## src/rtl/cv_disp_sched_if.sv

```systemverilog
// Bundle between the entry/analyzer side and the cv_disp_sched display scheduler.
// master = stimulus side, slave = scheduler.
interface cv_disp_sched_if;
  logic        CE;
  logic        KEY_CE;
  logic [31:0] SEQ_IN;
  logic [15:0] NOM_IN;
  logic [31:0] HEX_OUT;
  logic [7:0]  BLANK_OUT;
  logic [7:0]  DP_OUT;
  logic [1:0]  PAGE;
  logic [15:0] HIT_CNT;

  modport master (
    output CE, KEY_CE, SEQ_IN, NOM_IN,
    input  HEX_OUT, BLANK_OUT, DP_OUT, PAGE, HIT_CNT
  );

  modport slave (
    input  CE, KEY_CE, SEQ_IN, NOM_IN,
    output HEX_OUT, BLANK_OUT, DP_OUT, PAGE, HIT_CNT
  );
endinterface

```

## src/rtl/cv_disp_sched.sv

```systemverilog
// Shares the 8-digit 7-seg between the entry page and the match-status page, flashing on new matches.
// Optional macro CV_DISP_AUTO_ROT_EN enables SEQ<->NOM dwell rotation and FLASH -> NOM exit.
module cv_disp_sched #(
  parameter int DWELL_MS = 2000,
  parameter int FLASH_MS = 500,
  parameter int BLINK_MS = 125,
  parameter int CNT_WDT  = 12
) (
  input logic             CLK,
  input logic             SYS_NRST,
  cv_disp_sched_if.slave  disp
);

  typedef enum logic [1:0] {
    ST_SEQ   = 2'b00,
    ST_NOM   = 2'b01,
    ST_FLASH = 2'b10
  } state_t;

  typedef logic [CNT_WDT-1:0] cnt_t;

  localparam cnt_t DWELL_LAST = cnt_t'(DWELL_MS - 1);
  localparam cnt_t FLASH_LAST = cnt_t'(FLASH_MS - 1);
  localparam cnt_t BLINK_LAST = cnt_t'(BLINK_MS - 1);
  localparam cnt_t CNT_ONE    = cnt_t'(1);

`ifdef CV_DISP_AUTO_ROT_EN
  localparam state_t SEQ_EXPIRY   = ST_NOM;
  localparam state_t FLASH_EXPIRY = ST_NOM;
`else
  localparam state_t SEQ_EXPIRY   = ST_SEQ;
  localparam state_t FLASH_EXPIRY = ST_SEQ;
`endif

  state_t      state, state_nxt;
  cnt_t        dwell_cnt, dwell_nxt;
  cnt_t        flash_cnt, flash_nxt;
  cnt_t        blink_cnt, blink_nxt;
  logic        blink_ph, blink_ph_nxt;
  logic [15:0] nom_prev;
  logic [15:0] hit_cnt, hit_nxt;
  logic [31:0] hex_q, hex_nxt;
  logic [7:0]  blank_q, blank_nxt;
  logic [7:0]  dp_q, dp_nxt;
  logic        newm;

  assign newm = (disp.NOM_IN != nom_prev) && (disp.NOM_IN != 16'h0000);

  // NOTE: every variable driven here gets a default first, so no path leaves it unassigned and no latch is inferred.
  always_comb begin
    state_nxt    = state;
    dwell_nxt    = dwell_cnt;
    flash_nxt    = flash_cnt;
    blink_nxt    = blink_cnt;
    blink_ph_nxt = blink_ph;
    hit_nxt      = hit_cnt;

    if (newm) begin
      if (hit_cnt != 16'hFFFF) hit_nxt = hit_cnt + 16'd1;
      state_nxt    = ST_FLASH;
      flash_nxt    = '0;
      blink_nxt    = '0;
      blink_ph_nxt = 1'b0;
    end else begin
      case (state)
        ST_SEQ: begin
          // Clear beats increment when the entry strobe and the tick coincide.
          if (disp.KEY_CE) begin
            dwell_nxt = '0;
          end else if (disp.CE) begin
            if (dwell_cnt == DWELL_LAST) begin
              dwell_nxt = '0;
              state_nxt = SEQ_EXPIRY;
            end else begin
              dwell_nxt = dwell_cnt + CNT_ONE;
            end
          end
        end
        ST_NOM: begin
          if (disp.KEY_CE) begin
            dwell_nxt = '0;
            state_nxt = ST_SEQ;
          end else if (disp.CE) begin
            if (dwell_cnt == DWELL_LAST) begin
              dwell_nxt = '0;
              state_nxt = ST_SEQ;
            end else begin
              dwell_nxt = dwell_cnt + CNT_ONE;
            end
          end
        end
        ST_FLASH: begin
          if (disp.CE) begin
            if (flash_cnt == FLASH_LAST) begin
              dwell_nxt = '0;
              state_nxt = FLASH_EXPIRY;
            end else begin
              flash_nxt = flash_cnt + CNT_ONE;
              if (blink_cnt == BLINK_LAST) begin
                blink_nxt    = '0;
                blink_ph_nxt = ~blink_ph;
              end else begin
                blink_nxt = blink_cnt + CNT_ONE;
              end
            end
          end
        end
        default: state_nxt = ST_SEQ;
      endcase
    end
  end

  // Page content follows the state being entered so outputs carry exactly one CLK of latency.
  always_comb begin
    hex_nxt   = disp.SEQ_IN;
    blank_nxt = 8'h00;
    dp_nxt    = 8'h01;
    case (state_nxt)
      ST_NOM: begin
        hex_nxt = {hit_nxt, disp.NOM_IN};
        dp_nxt  = 8'h10;
      end
      ST_FLASH: begin
        blank_nxt = blink_ph_nxt ? 8'hFF : 8'h00;
        dp_nxt    = 8'hFF;
      end
      default: ;
    endcase
  end

  // NOTE: state is updated with non-blocking assignments so every flop samples pre-edge values.
  always_ff @(posedge CLK or negedge SYS_NRST) begin
    if (!SYS_NRST) begin
      state     <= ST_SEQ;
      dwell_cnt <= '0;
      flash_cnt <= '0;
      blink_cnt <= '0;
      blink_ph  <= 1'b0;
      nom_prev  <= '0;
      hit_cnt   <= '0;
      hex_q     <= '0;
      blank_q   <= 8'hFF;
      dp_q      <= 8'h00;
    end else begin
      state     <= state_nxt;
      dwell_cnt <= dwell_nxt;
      flash_cnt <= flash_nxt;
      blink_cnt <= blink_nxt;
      blink_ph  <= blink_ph_nxt;
      nom_prev  <= disp.NOM_IN;
      hit_cnt   <= hit_nxt;
      hex_q     <= hex_nxt;
      blank_q   <= blank_nxt;
      dp_q      <= dp_nxt;
    end
  end

  assign disp.PAGE      = state;
  assign disp.HIT_CNT   = hit_cnt;
  assign disp.HEX_OUT   = hex_q;
  assign disp.BLANK_OUT = blank_q;
  assign disp.DP_OUT    = dp_q;

endmodule

```

## src/flat_wrapper.sv

```systemverilog
// flat-port wrapper written by rule: the top's interface ports become plain ports
module cv_disp_sched_flat 
#(
  parameter int DWELL_MS = 2000,
  parameter int FLASH_MS = 500,
  parameter int BLINK_MS = 125,
  parameter int CNT_WDT  = 12
)
  (CLK, SYS_NRST, disp_CE, disp_KEY_CE, disp_SEQ_IN, disp_NOM_IN, disp_HEX_OUT, disp_BLANK_OUT, disp_DP_OUT, disp_PAGE, disp_HIT_CNT);
  cv_disp_sched_if disp_i ();
  input logic CLK;
  input logic SYS_NRST;
  input wire logic [$bits(disp_i.CE)-1:0] disp_CE;
  input wire logic [$bits(disp_i.KEY_CE)-1:0] disp_KEY_CE;
  input wire logic [$bits(disp_i.SEQ_IN)-1:0] disp_SEQ_IN;
  input wire logic [$bits(disp_i.NOM_IN)-1:0] disp_NOM_IN;
  output wire logic [$bits(disp_i.HEX_OUT)-1:0] disp_HEX_OUT;
  output wire logic [$bits(disp_i.BLANK_OUT)-1:0] disp_BLANK_OUT;
  output wire logic [$bits(disp_i.DP_OUT)-1:0] disp_DP_OUT;
  output wire logic [$bits(disp_i.PAGE)-1:0] disp_PAGE;
  output wire logic [$bits(disp_i.HIT_CNT)-1:0] disp_HIT_CNT;
  assign disp_i.CE = disp_CE;
  assign disp_i.KEY_CE = disp_KEY_CE;
  assign disp_i.SEQ_IN = disp_SEQ_IN;
  assign disp_i.NOM_IN = disp_NOM_IN;
  assign disp_HEX_OUT = disp_i.HEX_OUT;
  assign disp_BLANK_OUT = disp_i.BLANK_OUT;
  assign disp_DP_OUT = disp_i.DP_OUT;
  assign disp_PAGE = disp_i.PAGE;
  assign disp_HIT_CNT = disp_i.HIT_CNT;
  cv_disp_sched #(.DWELL_MS(DWELL_MS), .FLASH_MS(FLASH_MS), .BLINK_MS(BLINK_MS), .CNT_WDT(CNT_WDT)) u_core (.CLK(CLK), .SYS_NRST(SYS_NRST), .disp(disp_i));
endmodule
```

## config.mk

```make
export PLATFORM = asap7
export DESIGN_NAME = cv_disp_sched_flat
export DESIGN_NICKNAME = d
export VERILOG_FILES = /design/src/rtl/cv_disp_sched_if.sv /design/src/rtl/cv_disp_sched.sv /design/src/flat_wrapper.sv
export SDC_FILE = /design/constraint.sdc
export NUM_CORES = 1
export LEC_CHECK = 0
export ABC_AREA = 1
export BUFFER_PORTS_ARGS = -buffer_cell BUFx2_ASAP7_75t_R
export CAP_MARGIN = 20
export CORE_UTILIZATION = 45
export CORNER = TC
export DETAILED_ROUTE_END_ITERATION = 8
export PLACE_DENSITY = 0.74
export SLEW_MARGIN = 20
export SYNTH_ARGS = -nofsm -noshare
export SYNTH_HDL_FRONTEND = slang
export SYNTH_SLANG_ARGS = --single-unit
```

## constraint.sdc

```tcl
# times in ps, capacitances in fF
create_clock -name CLK -period 710 [get_ports CLK]
set_input_delay 142 -clock CLK [delete_from_list [all_inputs] [get_ports CLK]]
set_output_delay 142 -clock CLK [all_outputs]
set_load 0.5 [all_outputs]
```

=== Word-level counts from Yosys, hierarchy flattened ===
Cells that the tools add are included.

* Add/subtract/negate cells: 4
* Bitwise operators: 2
* Multiplexer cells: 34
* Reduce and logical (&&, ||, !) cells: 9
* Equality and inequality tests: 13

{| class="wikitable"
|+ Operators with widths
! cell !! count
|-
| $mux 12 || 14
|-
| $add 12x1->12 const B || 3
|-
| $mux 16 || 2
|-
| $mux 32 || 1
|-
| $pmux 12 s2 || 1
|-
| $add 16x1->16 const B || 1
|-
| $mux 8 || 2
|-
| $ne 16x16->1 || 1
|-
| $ne 16x16->1 const B || 1
|-
| $pmux 8 s2 || 1
|-
| $reduce_bool 16->1 || 1
|-
| $mux 2 || 7
|-
| $eq 12x11->1 const B || 1
|-
| $eq 12x7->1 const B || 1
|-
| $eq 12x9->1 const B || 1
|-
| $pmux 2 s3 || 1
|-
| $reduce_bool 2->1 || 3
|-
| $mux 1 || 5
|-
| $reduce_and 5->1 || 1
|-
| $eq 2x1->1 const B || 2
|-
| $eq 2x2->1 const B || 2
|-
| $ne 2x1->1 const B || 2
|-
| $ne 3x1->1 const B || 1
|-
| $reduce_and 3->1 || 1
|-
| 5 further kinds || 6
|}

* Register bits after elaboration: 119
* Word-level logic and storage cells: 72

=== Logic depth before layout (Yosys ltp) ===
Gate-level depths: netlist (run 1).

* Depth after elaboration: 8
* Gate-level depth with buffers: 11
* Gate-level depth less buffers: 11

=== Worst setup path before layout (run 1) ===
Ideal clock, no wire load.

* Kind: input-to-reg
* From: input disp_NOM_IN[13]
* To: register u_core.blink_cnt[11]
* Stages: 9
* Data required time: 682.2 ps
* Arrival time: 359.9 ps
* Path slack: 322.3 ps
* Cells stage by stage: XNOR2x2 -> NOR2x1 -> AND2x2 -> NAND2x1 -> OAI21x1 -> NAND2x2 -> INVx1 -> AOI21x1 -> OAI22x1

* Cells in the longest elaborated chain, start to end: 4

{| class="wikitable"
|+ Ends and longest elaborated chain
! item !! line !! RTL
|-
| start: declaration || flat_wrapper.sv:16 || <nowiki>input wire logic [$bits(disp_i.NOM_IN)-1:0] disp_NOM_IN;</nowiki>
|-
| $ne 16x16->1 / $reduce_bool 16->1 (equally long branches) || cv_disp_sched.sv:47 || <nowiki>assign newm = (disp.NOM_IN != nom_prev) && (disp.NOM_IN != 16'h0000);</nowiki>
|-
| $logic_and 1x1->1 * || cv_disp_sched.sv:47 ||
|-
| $ne 2x1->1 (no line) / $reduce_bool 2->1 (equally long branches) || - ||
|-
| $reduce_and 3->1 (no line) || - ||
|-
| end signal: assignment || cv_disp_sched.sv:148 || <nowiki>blink_cnt <= blink_nxt;</nowiki>
|-
| end: declaration || cv_disp_sched.sv:38 || <nowiki>cnt_t blink_cnt, blink_nxt;</nowiki>
|}

Every way passes the cells marked *; elsewhere a longest branch is shown, timed or not.
A chain may end at the register's enable or synchronous reset.

=== Final worst setup path (run 1) ===
* From: input disp_NOM_IN[11]
* To: register u_core.blink_cnt[3]

Same word-level chain as after synthesis.

==> run summary, run 1 <==
The arrival time reported for the critical path endpoint is 498 ps. The count of buffers added on input and output ports is 117. The number of CTS-inserted buffers came out at 9.

The final count of pins violating max slew came out at 0. The floorplan row count is 50. At the placement stage, the worst setup path has a slack of 189 ps. After layout, the minimum clock period comes to 451 ps.

Once detail routing completed, the nets flagged for antenna violations numbered 0. The fmax came out at 2220 MHz. The worst clock skew is 5.85 ps. The area growth from synthesis to layout came out at 18.2%. The post-detailed-routing wire length is 1600 µm. The power share of the combinational group came out at 19.8%. The setup slack of the critical path after layout is 259 ps.

The maximum fanout encountered on the critical timing path is 23. The initial utilization of the core area, before any placement, comes to 46.2%. The headroom to the max-slew limit is 33.8%.

The leakage power figure is 69.2 nW. The flow ran to the end, and the final reports show no timing, DRC or antenna violations. The number of diodes added for antenna fixing came out at 0.

Together, buffers and inverters on the worst path number 1. The first global-routing pass estimated 2570 µm of wire. The buffer depth of the longest clock path is 2. By instance count, the cell type seen most on the critical path is NAND2x1. The largest area contributor in the netlist is DFFASRHQNx1. The clock tree from TritonCTS is built.

The weighted congestion at the end of routability-driven global placement is 0.573. The die outline area is 249 µm². The largest voltage drop on the vdd net is 0.985 mV. The routed layout has 5661 vias. The M3 track utilization from global routing is 15.1%. The hold buffer count at CTS is 0.

The post-cts repair resize count is 0. The part of the power in registers is 49.1%. The average wire per standard cell is 1.70 µm. The clock latency of the later-clocked register in the worst-skew pair came out at 68 ps. The detailed router's first-iteration violation count came out at 114. Fill cells in the final layout number 1012. The area of the placeable core is 185 µm². The share of total power in the clock network came out at 31.0%. The data required time of the worst path came out at 757 ps.

In this run the power spent charging and discharging nets is 98.2 µW. The number of endpoints with negative hold slack in the final report was 0. In the detailed route, the total length drawn on M4 is 143 µm.

The area used by sequential logic in the layout came out at 40.2 µm². The half-perimeter wire length after detailed placement came out at 1230 µm. In this run the clock root is driven by a BUFx4.

The first-pass iteration count of the detailed router came out at 3. Buffers added to address setup during post-CTS repair amount to 0. Setup repair after global routing left no endpoint under its margin. The cell count after synthesis came out at 630. Leaving out fill and tap cells, the most frequent cells in the layout are INVx1 (133), BUFx2 (119), DFFASRHQNx1 (106), TIEHIx1 (106), NOR2x1 (70).

For this run, the number of Yosys warnings is 1. The critical path capture point type is a register. The mapped netlist covers 85.6 µm². The portion of the clock cycle consumed by the worst path in the final layout came out at 63.5%. Clock-pin slew was measured on the worst setup and hold paths at 29 ps. Max-cap violations in this run came to 0. Global routing consumed, on the M4 layer, 2.40% of the routing resources. The final-layout setup total negative slack came out at 0 ps. The mean post-synth cell area is 0.136 µm². The maximum number of pins on one net before global-route repair is 55. The clock sink count came out at 106. Global routing used 8.08% of the available tracks across all layers. The via count of the first global-routing pass is 5247. The length of routed wiring on M2 is 625 µm. The sequential element share of the synthesized area came out at 47.0%.

Walking the worst path, the cells encountered are BUFx2 > XNOR2x2 > NOR2x1 > AND2x2 > NAND2x1 > OAI21x1 > NAND2x2 > NAND2x1 > AND3x1. CTS built an H-tree with a depth of 3. The critical path is of the input pin to register type. The share of Yosys cell area claimed by the top area cell type came out at 47.0%. The die boundary height came out at 15.8 µm. The maximum single-stage delay on the critical path came out at 89 ps.

The total congestion overflow is 0. At the pin with the least slew margin, the transition time is 212 ps. In the routed design, unresolved DRC markers number 0. The nature of the critical path startpoint is an input pin. The net switching fraction of the power is 32.6%. The tightest min-delay check is of the register to register type.

The vias per cell came out at 5.99. The dominant delay contributor by cell family on the critical path is simple AND/OR/NAND/NOR gates. The M2 global-route usage came out at 19.0%. After detailed routing, the M3 layer carries 733 µm of wire. The power density over the cells is 2970 nW/µm².

The total area of multi-input combinational cells is 36.7 µm². The number of register bits inferred by synthesis came out at 106. By area the synthesized netlist is led by DFFASRHQNx1 (47%), NOR2x1 (7.2%), INVx1 (6.8%), NAND2x1 (6.1%), OAI21x1 (5.7%). In this run the most used layer during global routing was M2. The number of nets in the finished design is 892. The horizontal extent of the die came out at 15.8 µm. The total I/O pin count came out at 118. The slowest cell on the critical path is OAI21x1. The most frequent standard cell in the layout excluding fill and tap cells is INVx1.

The internal power is 203 µW. Including well taps, the total number of placed cells is 929. The count of different cell masters after synthesis is 32.

Cells with a size suffix above 1 make up 24.7% of the layout. After the flow finishes, the layout carries non-filler instances totaling 945. The number of failing setup endpoints in the final timing report came out at 0.
[flip-flops by register name, summed over array words and instances (netlist names)]
name,cells
u_core.blink_cnt,12
u_core.blink_ph,1
u_core.disp.BLANK_OUT,1
u_core.disp.DP_OUT,3
u_core.disp.HEX_OUT,32
u_core.disp.HIT_CNT,16
u_core.disp.PAGE,1
u_core.dwell_cnt,12
u_core.flash_cnt,12
u_core.nom_prev,16
[through the flow]
stage | hold WS [ps] | utilization, % | instance area (µm²) | power (mW)
2_1_floorplan | 55.5 | - | 90.2 | 0.186
3_3_place_gp | 56.7 | 53.8 | 99.6 | 0.211
5_1_grt | 57.5 | 54.6 | 101 | 0.313
3_5_place_dp | 57.2 | 53.8 | 99.6 | 0.212
4_1_cts | 55.9 | 54.6 | 101 | 0.303
6_report | 56.0 | 54.6 | 101 | 0.301
[cells in the mapped netlist]
| cell | count |
|---|---|
| NAND2x2 | 4 |
| INVx1 | 133 |
| AOI21x1 | 14 |
| XNOR2x1 | 5 |
| BUFx12f | 1 |
| OR2x2 | 4 |
| BUFx6f | 3 |
| AND2x2 | 14 |
| XNOR2x2 | 13 |
| AOI211x1 | 1 |
| XOR2x2 | 15 |
| OA21x2 | 6 |
| NOR2x2 | 7 |
| TIEHIx1 | 1 |
| NAND2x1 | 60 |
| INVx2 | 5 |
| AND2x4 | 1 |
| BUFx3 | 3 |
| DFFASRHQNx1 | 106 |
| OA211x2 | 1 |
| AND4x1 | 2 |
| INVx3 | 2 |
| OR4x1 | 3 |
| OR3x1 | 9 |
| OAI21x1 | 42 |
| AND3x1 | 39 |
| NAND3x1 | 5 |
| OAI22x1 | 1 |
| BUFx2 | 20 |
| AO21x1 | 39 |
| OR5x1 | 1 |
| NOR2x1 | 70 |
[kinds of logic after synthesis]
group / share of synthesized area, %
XOR/XNOR: 6.27
flip-flops: 47.0
buffers and inverters: 10.1
AND/OR/NAND/NOR: 23.7
AO/OA/AOI/OAI: 12.8
other: 0.0511
[area by class of cell]
| class | count | share of cell area, % |
|---|---|---|
| flip-flops and latches | 106 | 39.7 |
| multi-input cells | 356 | 36.3 |
| repair buffers | 121 | 8.79 |
| inverters | 140 | 6.18 |
| tie cells | 106 | 4.58 |
| well taps | 100 | 2.88 |
| clock buffers | 13 | 1.33 |
| clock inverters | 3 | 0.274 |
[power by group through the flow]
stage	Sequential [mW]	Clock [mW]	Combinational, mW
final	0.148	0.0935	0.0597
after global placement	0.152	0	0.0597
after CTS	0.148	0.0949	0.0602
after global routing	0.148	0.100	0.0638
after detailed placement	0.152	0	0.0601
after floorplan	0.150	0	0.0362
[path summary, 6_finish.rpt]
path                                 startpoint                     end  slack (ps)  cells past startpoint
hold reg to reg            u_core.blink_cnt[11]    u_core.blink_cnt[11]          56                      1
setup reg to reg             u_core.nom_prev[9]     u_core.blink_cnt[3]         291                      9
min in group asynchronous              SYS_NRST     u_core.dwell_cnt[3]          82                      1
max in group asynchronous              SYS_NRST  u_core.disp.HEX_OUT[5]         480                      2
setup / recovery                disp_NOM_IN[11]     u_core.blink_cnt[3]         259                      9
hold / removal             u_core.blink_cnt[11]    u_core.blink_cnt[11]          56                      1
[per-layer routing]
| metal | up-vias | share of wire [%] |
|---|---|---|
| M5 | 0 | 6.2 |
| M7 | - | 0 |
| M6 | 0 | 0 |
| M3 | 291 | 46 |
| M2 | 3078 | 39 |
| M4 | 88 | 8.9 |
| M1 | 2204 | - |
Note: power is estimated with default switching activity, not from simulation.
==> inputs of run 2 (changes only) <==
PLACE_DENSITY = 0.76   (was 0.74)
clock period = 380 ps   (was 710 ps; I/O delays follow)
==> run summary, run 2 (synthesis results as in run 1) <==
The number of failing setup endpoints in the final timing report is 0. The weighted congestion at the end of routability-driven global placement is 0.560. The kind of critical path is register to register. The power density over the cells came out at 5700 nW/µm². For the finished layout, the period the worst path requires is 339 ps. The number of diodes added for antenna fixing came out at 0. The number of buffers and inverters on the critical path is 2.

The number of clock buffers added by TritonCTS is 9. After routing, the total negative slack on setup checks comes to 0 ps. The maximum fanout encountered on the critical timing path is 21. The dominant delay contributor by cell family on the critical path is simple AND/OR/NAND/NOR gates. The buffer count from post-CTS setup fixing is 0. The clock tree from TritonCTS is built. In the final layout, the multi-input gates occupy 36.7 µm². The starting density of the core is 46.2%.

STA classifies the critical path startpoint as a register. The tightest hold path in the finished design has a slack of 8.30 ps. The die covers 249 µm². The vias per cell came out at 5.96. The worst hold path belongs to the class input pin to register. The clock latency of the later-clocked register in the worst-skew pair is 69 ps.

The clock sink count came out at 106. The post-route core utilization is 55.6%. The largest voltage drop on the vdd net is 2.07 mV. The die boundary height came out at 15.8 µm. The most frequent standard cell in the layout excluding fill and tap cells is INVx1.

The root buffer cell is BUFx4. The final instance area came out at 103 µm². By instance count, the cell type seen most on the critical path is OAI21x1. The portion of the clock cycle consumed by the worst path in the final layout came out at 89.2%. Global routing consumed, over all layers together, 7.92% of the routing resources. The total congestion overflow came out at 0.

The flip-flop count of the largest register, all copies and words added is 32. The slowest stage of the critical path belongs to the cell DFFASRHQNx1. The first global-routing pass estimated 2520 µm of wire. The data required time of the worst path came out at 428 ps.

The critical path capture point type is a register. The maximum single-stage delay on the critical path is 68 ps. The arrival time reported for the critical path endpoint came out at 387 ps.

The placed cell count came out at 940. The area used by sequential logic in the layout is 40.2 µm². After the last flow step, the layout net total stands at 903.

The fraction of final layout cells with drive strength greater than 1 is 25.7%. Walking the worst path, the cells encountered are INVx2 > NAND2x2 > NOR2x1 > NAND2x1 > OR3x1 > OAI21x1 > AOI21x1 > AND2x4 > INVx3 > OAI21x1. At the pin with the least slew margin, the transition time is 169 ps. The area of the placeable core came out at 185 µm². The die is 15.8 µm wide.

Summed over all cells, the static leakage comes to 72.0 nW. In this run the number of H-tree levels came out at 3. The final count of pins violating max slew came out at 0.

The number of standard cells in the layout, taps in and fillers out is 956. After clock tree synthesis, the repair step resized 0 gates. The max capacitance violation total came out at 0.

The final-layout fill cell count is 998. The via count of the first global-routing pass came out at 5233. The top cell types in the final layout, fill and taps aside, are INVx1 (133), BUFx2 (117), DFFASRHQNx1 (106), TIEHIx1 (106), NOR2x1 (70). The detailed router's first-iteration violation count came out at 123. In this run the cell area measured after placement is 101 µm².

Setup repair after global routing left no endpoint under its margin. The routed design has 1580 µm of wire. The count of vias placed by the detailed router came out at 5695.

The average wire per standard cell is 1.65 µm. The area growth from synthesis to layout is 20.4%. The maximum number of pins on one net before global-route repair came out at 49. Across the routed clock network, the largest skew measured is 6.81 ps. The fmax came out at 2950 MHz. Hold repair after CTS inserted 0 buffers.

The post-detailed-route count of antenna-violating nets came out at 0. 118 I/O pins were placed. The register clock-pin slew on the reported worst setup and hold paths is 32 ps.

The floorplan row count came out at 50. The number of endpoints with negative hold slack in the final report is 0. The flow ran to the end, and the final reports show no timing, DRC or antenna violations.

The buffer depth of the longest clock path is 2. The count of unresolved DRC violations after routing came out at 0. Buffers placed on the I/O ports in this run total 117. After legalization and detailed placement, the total HPWL measured 1220 µm. The worst pin sits at a relative slew slack of 47.1%. The first-pass iteration count of the detailed router came out at 2.
-- run 2: changes by cell type in the layout (fill, tap and decap cells not counted) --
cell / before / now
BUFx10: 1 / 2
INVx6: 1 / 0
BUFx3: 5 / 13
BUFx8: 0 / 1
BUFx2: 119 / 117
BUFx6f: 0 / 3
INVx3: 3 / 2
CKINVDCx5p33: 0 / 2
-- run 2: worst paths after layout --
path	startpoint	slack (ps)	cells after the start	endpoint
worst max-delay path	u_core.dwell_cnt[7]	41	10	u_core.disp.HEX_OUT[16]
min in group asynchronous	SYS_NRST	18	1	u_core.dwell_cnt[7]
worst max register to register	u_core.dwell_cnt[7]	41	10	u_core.disp.HEX_OUT[16]
worst min-delay path	disp_NOM_IN[13]	8	1	u_core.nom_prev[13]
max in group asynchronous	SYS_NRST	233	2	u_core.disp.HEX_OUT[31]
worst min register to register	u_core.blink_cnt[10]	57	1	u_core.blink_cnt[10]
-- run 2: cell type report --
type / instances / area share, %
multi-input combinational: 356 / 35.6
clock buffer: 13 / 1.53
clock inverter: 3 / 0.708
tap: 100 / 2.83
sequential: 106 / 39.0
tie: 106 / 4.50
timing repair buffer: 132 / 9.74
inverter: 140 / 6.07
-- run 2: metrics by stage --
step / setup slack, ps / total power, mW
2_1_floorplan: 56.0 / 0.348
3_3_place_gp: 21.8 / 0.400
3_5_place_dp: 16.3 / 0.400
4_1_cts: 45.2 / 0.590
5_1_grt: 27.6 / 0.608
6_report: 41.1 / 0.587
-- run 2: power by group --
group	internal, mW	total [mW]	switching (mW)
registers	0.259	0.274	0.0151
clock network	0.0815	0.196	0.114
logic	0.0565	0.118	0.0611
-- run 2: metal layers --
layer / up-vias / track usage (%) / wire length, µm
M3: 321 / 14.1 / 692
M1: 2224 / - / -
M2: 3060 / 19.8 / 633
M6: 0 / 0 / 0
M7: - / 0 / 0
M4: 90 / 1.83 / 145
M5: 0 / 3.67 / 107
==> inputs of run 3 (changes only) <==
ABC_AREA = not set   (was 1)
PLACE_DENSITY = 0.71   (was 0.76)
==> run summary, run 3 <==
The run finished with clean final reports. The average wire per standard cell came out at 1.85 µm. The area of the placeable core is 169 µm². The layer flagged by global routing as most heavily used is M2. The length of routed wiring on M2 came out at 542 µm. During placement, the flow inserted port buffers numbering 117. The maximum single-stage delay on the critical path is 73 ps.

The share of total power in the clock network came out at 33.0%. The depth of the CTS H-tree came out at 3. The flip-flop count of the largest register, all copies and words added is 32. During I/O placement, the number of pins put on the boundary was 118.

The post-detailed-route count of antenna-violating nets is 0. Once the floorplan was initialized, standard cells occupied 45.6% of the core. The number of endpoints with negative hold slack in the final report came out at 0. The critical path in this run is classified as register to register.

The total congestion overflow came out at 0. Synthesis instantiated 35 different standard cells from the library. The vias per cell is 6.66. The post-detailed-routing wire length came out at 1510 µm.

The maximum number of pins on one net before global-route repair came out at 86. After detailed routing, the number of remaining DRC violations is 0. The floorplan has 48 rows. The M2 global-route usage is 18.6%. Setup violations remaining at the end of the flow were counted as 0.

From synthesis to final layout, the design area changed by 21.8%. The number of CTS-inserted buffers is 9. For the worst setup path, the data required time is 432 ps.

The register clock-pin slew on the reported worst setup and hold paths came out at 31 ps. The worst path needs 363 ps of the cycle, external delays included. In the final design database the tool counted 768 nets.

The portion of the clock cycle consumed by the worst path in the final layout came out at 95.6%. The net switching fraction of the power is 32.4%. Timing would allow up to 2750 MHz.

STA classifies the critical path startpoint as a register. The part of the power in registers came out at 48.7%. The worst setup slack after placement is 21.6 ps. The mean post-synth cell area is 0.152 µm². The M3 wire length came out at 748 µm. The leakage power figure is 65.4 nW. The total placed instance area came out at 91.6 µm². Together, buffers and inverters on the worst path number 0. For this run, the leading register cell type out of synthesis is DFFASRHQNx1. The share of Yosys cell area claimed by the top area cell type came out at 52.2%. The clock latency of the later-clocked register in the worst-skew pair is 69 ps.

The horizontal extent of the die is 15.1 µm. The net switching power is 177 µW. The worst path meets setup with 16.7 ps of slack. The power density over the cells is 5830 nW/µm².

On the critical path, the stage with the largest delay is an instance of DFFASRHQNx1. In the global route stage, overall resource usage came out at 8.11%. After synthesis, the most frequently instantiated cells are DFFASRHQNx1 (106), INVx1 (73), AND3x1 (55). TritonCTS built the clock tree. The clock sink count came out at 106. The clock arrives with 6.11 ps of skew.

The die outline area came out at 227 µm². The arrival time reported for the critical path endpoint is 415 ps. The number of register bits inferred by synthesis is 106. The weighted congestion at the end of routability-driven global placement came out at 0.565. The final instance area is 93.7 µm². The worst hold slack is 7.29 ps. For this run, global-route usage on M4 was measured as 2.11%. The M3 track utilization from global routing is 16.1%. Of all nets on the critical path, the largest fanout is 11. The power share of the combinational group is 18.3%. The most common cell in the synthesized netlist is DFFASRHQNx1. The detailed router's first-iteration violation count is 167. In this run, post-CTS repair resized a total of 0 instances. In the detailed route, the total length drawn on M4 is 150 µm.

Measured against its own limit, the worst slew margin works out to 37.8%. The buffer depth of the longest clock path is 2. The dominant delay contributor by cell family on the critical path is simple AND/OR/NAND/NOR gates. The die is 15.1 µm tall. For this run, the number of Yosys warnings is 1. The kind of path behind the tightest hold check is input pin to asynchronous set/reset pin.

The hold buffer count at CTS came out at 0. STA classifies the critical path endpoint as a register. The tool flagged a number of max-cap violations equal to 0. The proportion of register bits with asynchronous set or reset after synthesis is 100%.

The sequential element share of the synthesized area came out at 52.2%. The final-layout fill cell count is 872. Walking the worst path, the cells encountered are OR4x1 > OR5x1 > OR4x1 > NOR3x1 > OR5x1 > XNOR2x2.

The via count of the first global-routing pass was 5023. The number of instances in the synthesized netlist came out at 505. Leaving out fill and tap cells, the most frequent cell in the layout is BUFx2. Setup repair after global routing left no endpoint under its margin. In the layout the commonest cells are BUFx2 (117), DFFASRHQNx1 (106), TIEHIx1 (106). The largest area contributor in the netlist is DFFASRHQNx1. The post-synthesis instance area is 76.9 µm². The largest voltage drop on the vdd net is 2.57 mV.

The number of diodes added for antenna fixing came out at 0. The internal power came out at 369 µW. The root buffer cell chosen for the clock tree is BUFx4. Of the cells placed in the final design, the portion with a size suffix greater than 1 is 28.4%.

The first-pass iteration count of the detailed router is 4. The transition time at the pin with the least slew margin is 199 ps. Detailed placement finished with a half-perimeter wire length of 1120 µm. The wire length of the first global-routing pass came out at 2420 µm.

Sorting the synthesized cells by area gives the leading types as DFFASRHQNx1 (52%), AND3x1 (6.3%), AO21x1 (4.9%), INVx1 (4.2%), XOR2x2 (4.0%). The number of setup buffers added after CTS is 0. The final-layout setup total negative slack is 0 ps.

The count of vias placed by the detailed router came out at 5442. The final count of pins violating max slew came out at 0.
-- run 3: cell count changes after synthesis, sizes merged, moves of 14 or more --
cell / change
NOR2: -63
OAI21: -34
NAND2: -50
OR3: +14
AND3: +16
OR4: +21
INV: -67
-- run 3: area by class of cell --
cell class              count  area [µm²]  share of cell area, %
flip-flops and latches    106        40.2                   42.9
repair buffers            131        10.0                   10.7
inverters                  73        3.19                   3.41
multi-input cells         289        30.7                   32.8
well taps                  96        2.80                   2.99
clock buffers              11        1.17                   1.24
tie cells                 106        4.64                   4.95
clock inverters             5       0.962                   1.03
-- run 3: routing by layer --
layer / vias up / share of wire [%]
M1: 2011 / -
M3: 359 / 50
M5: 0 / 4.4
M7: - / 0
M6: 0 / 0
M4: 72 / 9.9
M2: 3000 / 36
-- run 3: kinds of logic (layout without fill, tap and decap cells) --
| group | Yosys count | count (layout) | synth area share, % |
|---|---|---|---|
| other | 1 | 106 | 0.0569 |
| and+or+nand+nor | 168 | 168 | 20.5 |
| buffers and inverters | 109 | 220 | 7.73 |
| DFF | 106 | 106 | 52.2 |
| AOI/OAI and AO/OA | 91 | 91 | 13.0 |
| xor gates and xnor gates | 30 | 30 | 6.43 |
-- run 3: worst paths after layout --
path | startpoint | to | slack, ps | depth (start not counted)
worst max register to register | u_core.disp.HIT_CNT[1] | u_core.disp.HIT_CNT[3] | 17 | 6
worst min register to register | u_core.disp.HIT_CNT[15] | u_core.disp.HIT_CNT[15] | 57 | 1
worst min-delay path | SYS_NRST | u_core.dwell_cnt[3] | 7 | 1
min in group CLK | disp_NOM_IN[5] | u_core.nom_prev[5] | 8 | 1
max in group asynchronous | SYS_NRST | u_core.disp.HIT_CNT[9] | 251 | 2
worst max-delay path | u_core.disp.HIT_CNT[1] | u_core.disp.HIT_CNT[3] | 17 | 6
-- run 3: through the flow --
| step | util (%) | instances | total power, mW |
|---|---|---|---|
| finish | 55.5 | 817 | 0.546 |
| global route | 55.5 | 817 | 0.565 |
| floorplan | - | 610 | 0.333 |
| detailed placement | 54.3 | 801 | 0.374 |
| global placement | 54.3 | 801 | 0.372 |
| CTS | 55.5 | 817 | 0.549 |
-- run 3: power by group through the flow --
stage / sequential [mW] / clock (mW) / combinational (mW)
floorplan: 0.272 / 0 / 0.0616
global placement: 0.273 / 0 / 0.0991
detailed placement: 0.274 / 0 / 0.100
CTS: 0.265 / 0.183 / 0.100
global route: 0.266 / 0.192 / 0.106
finish: 0.266 / 0.180 / 0.100
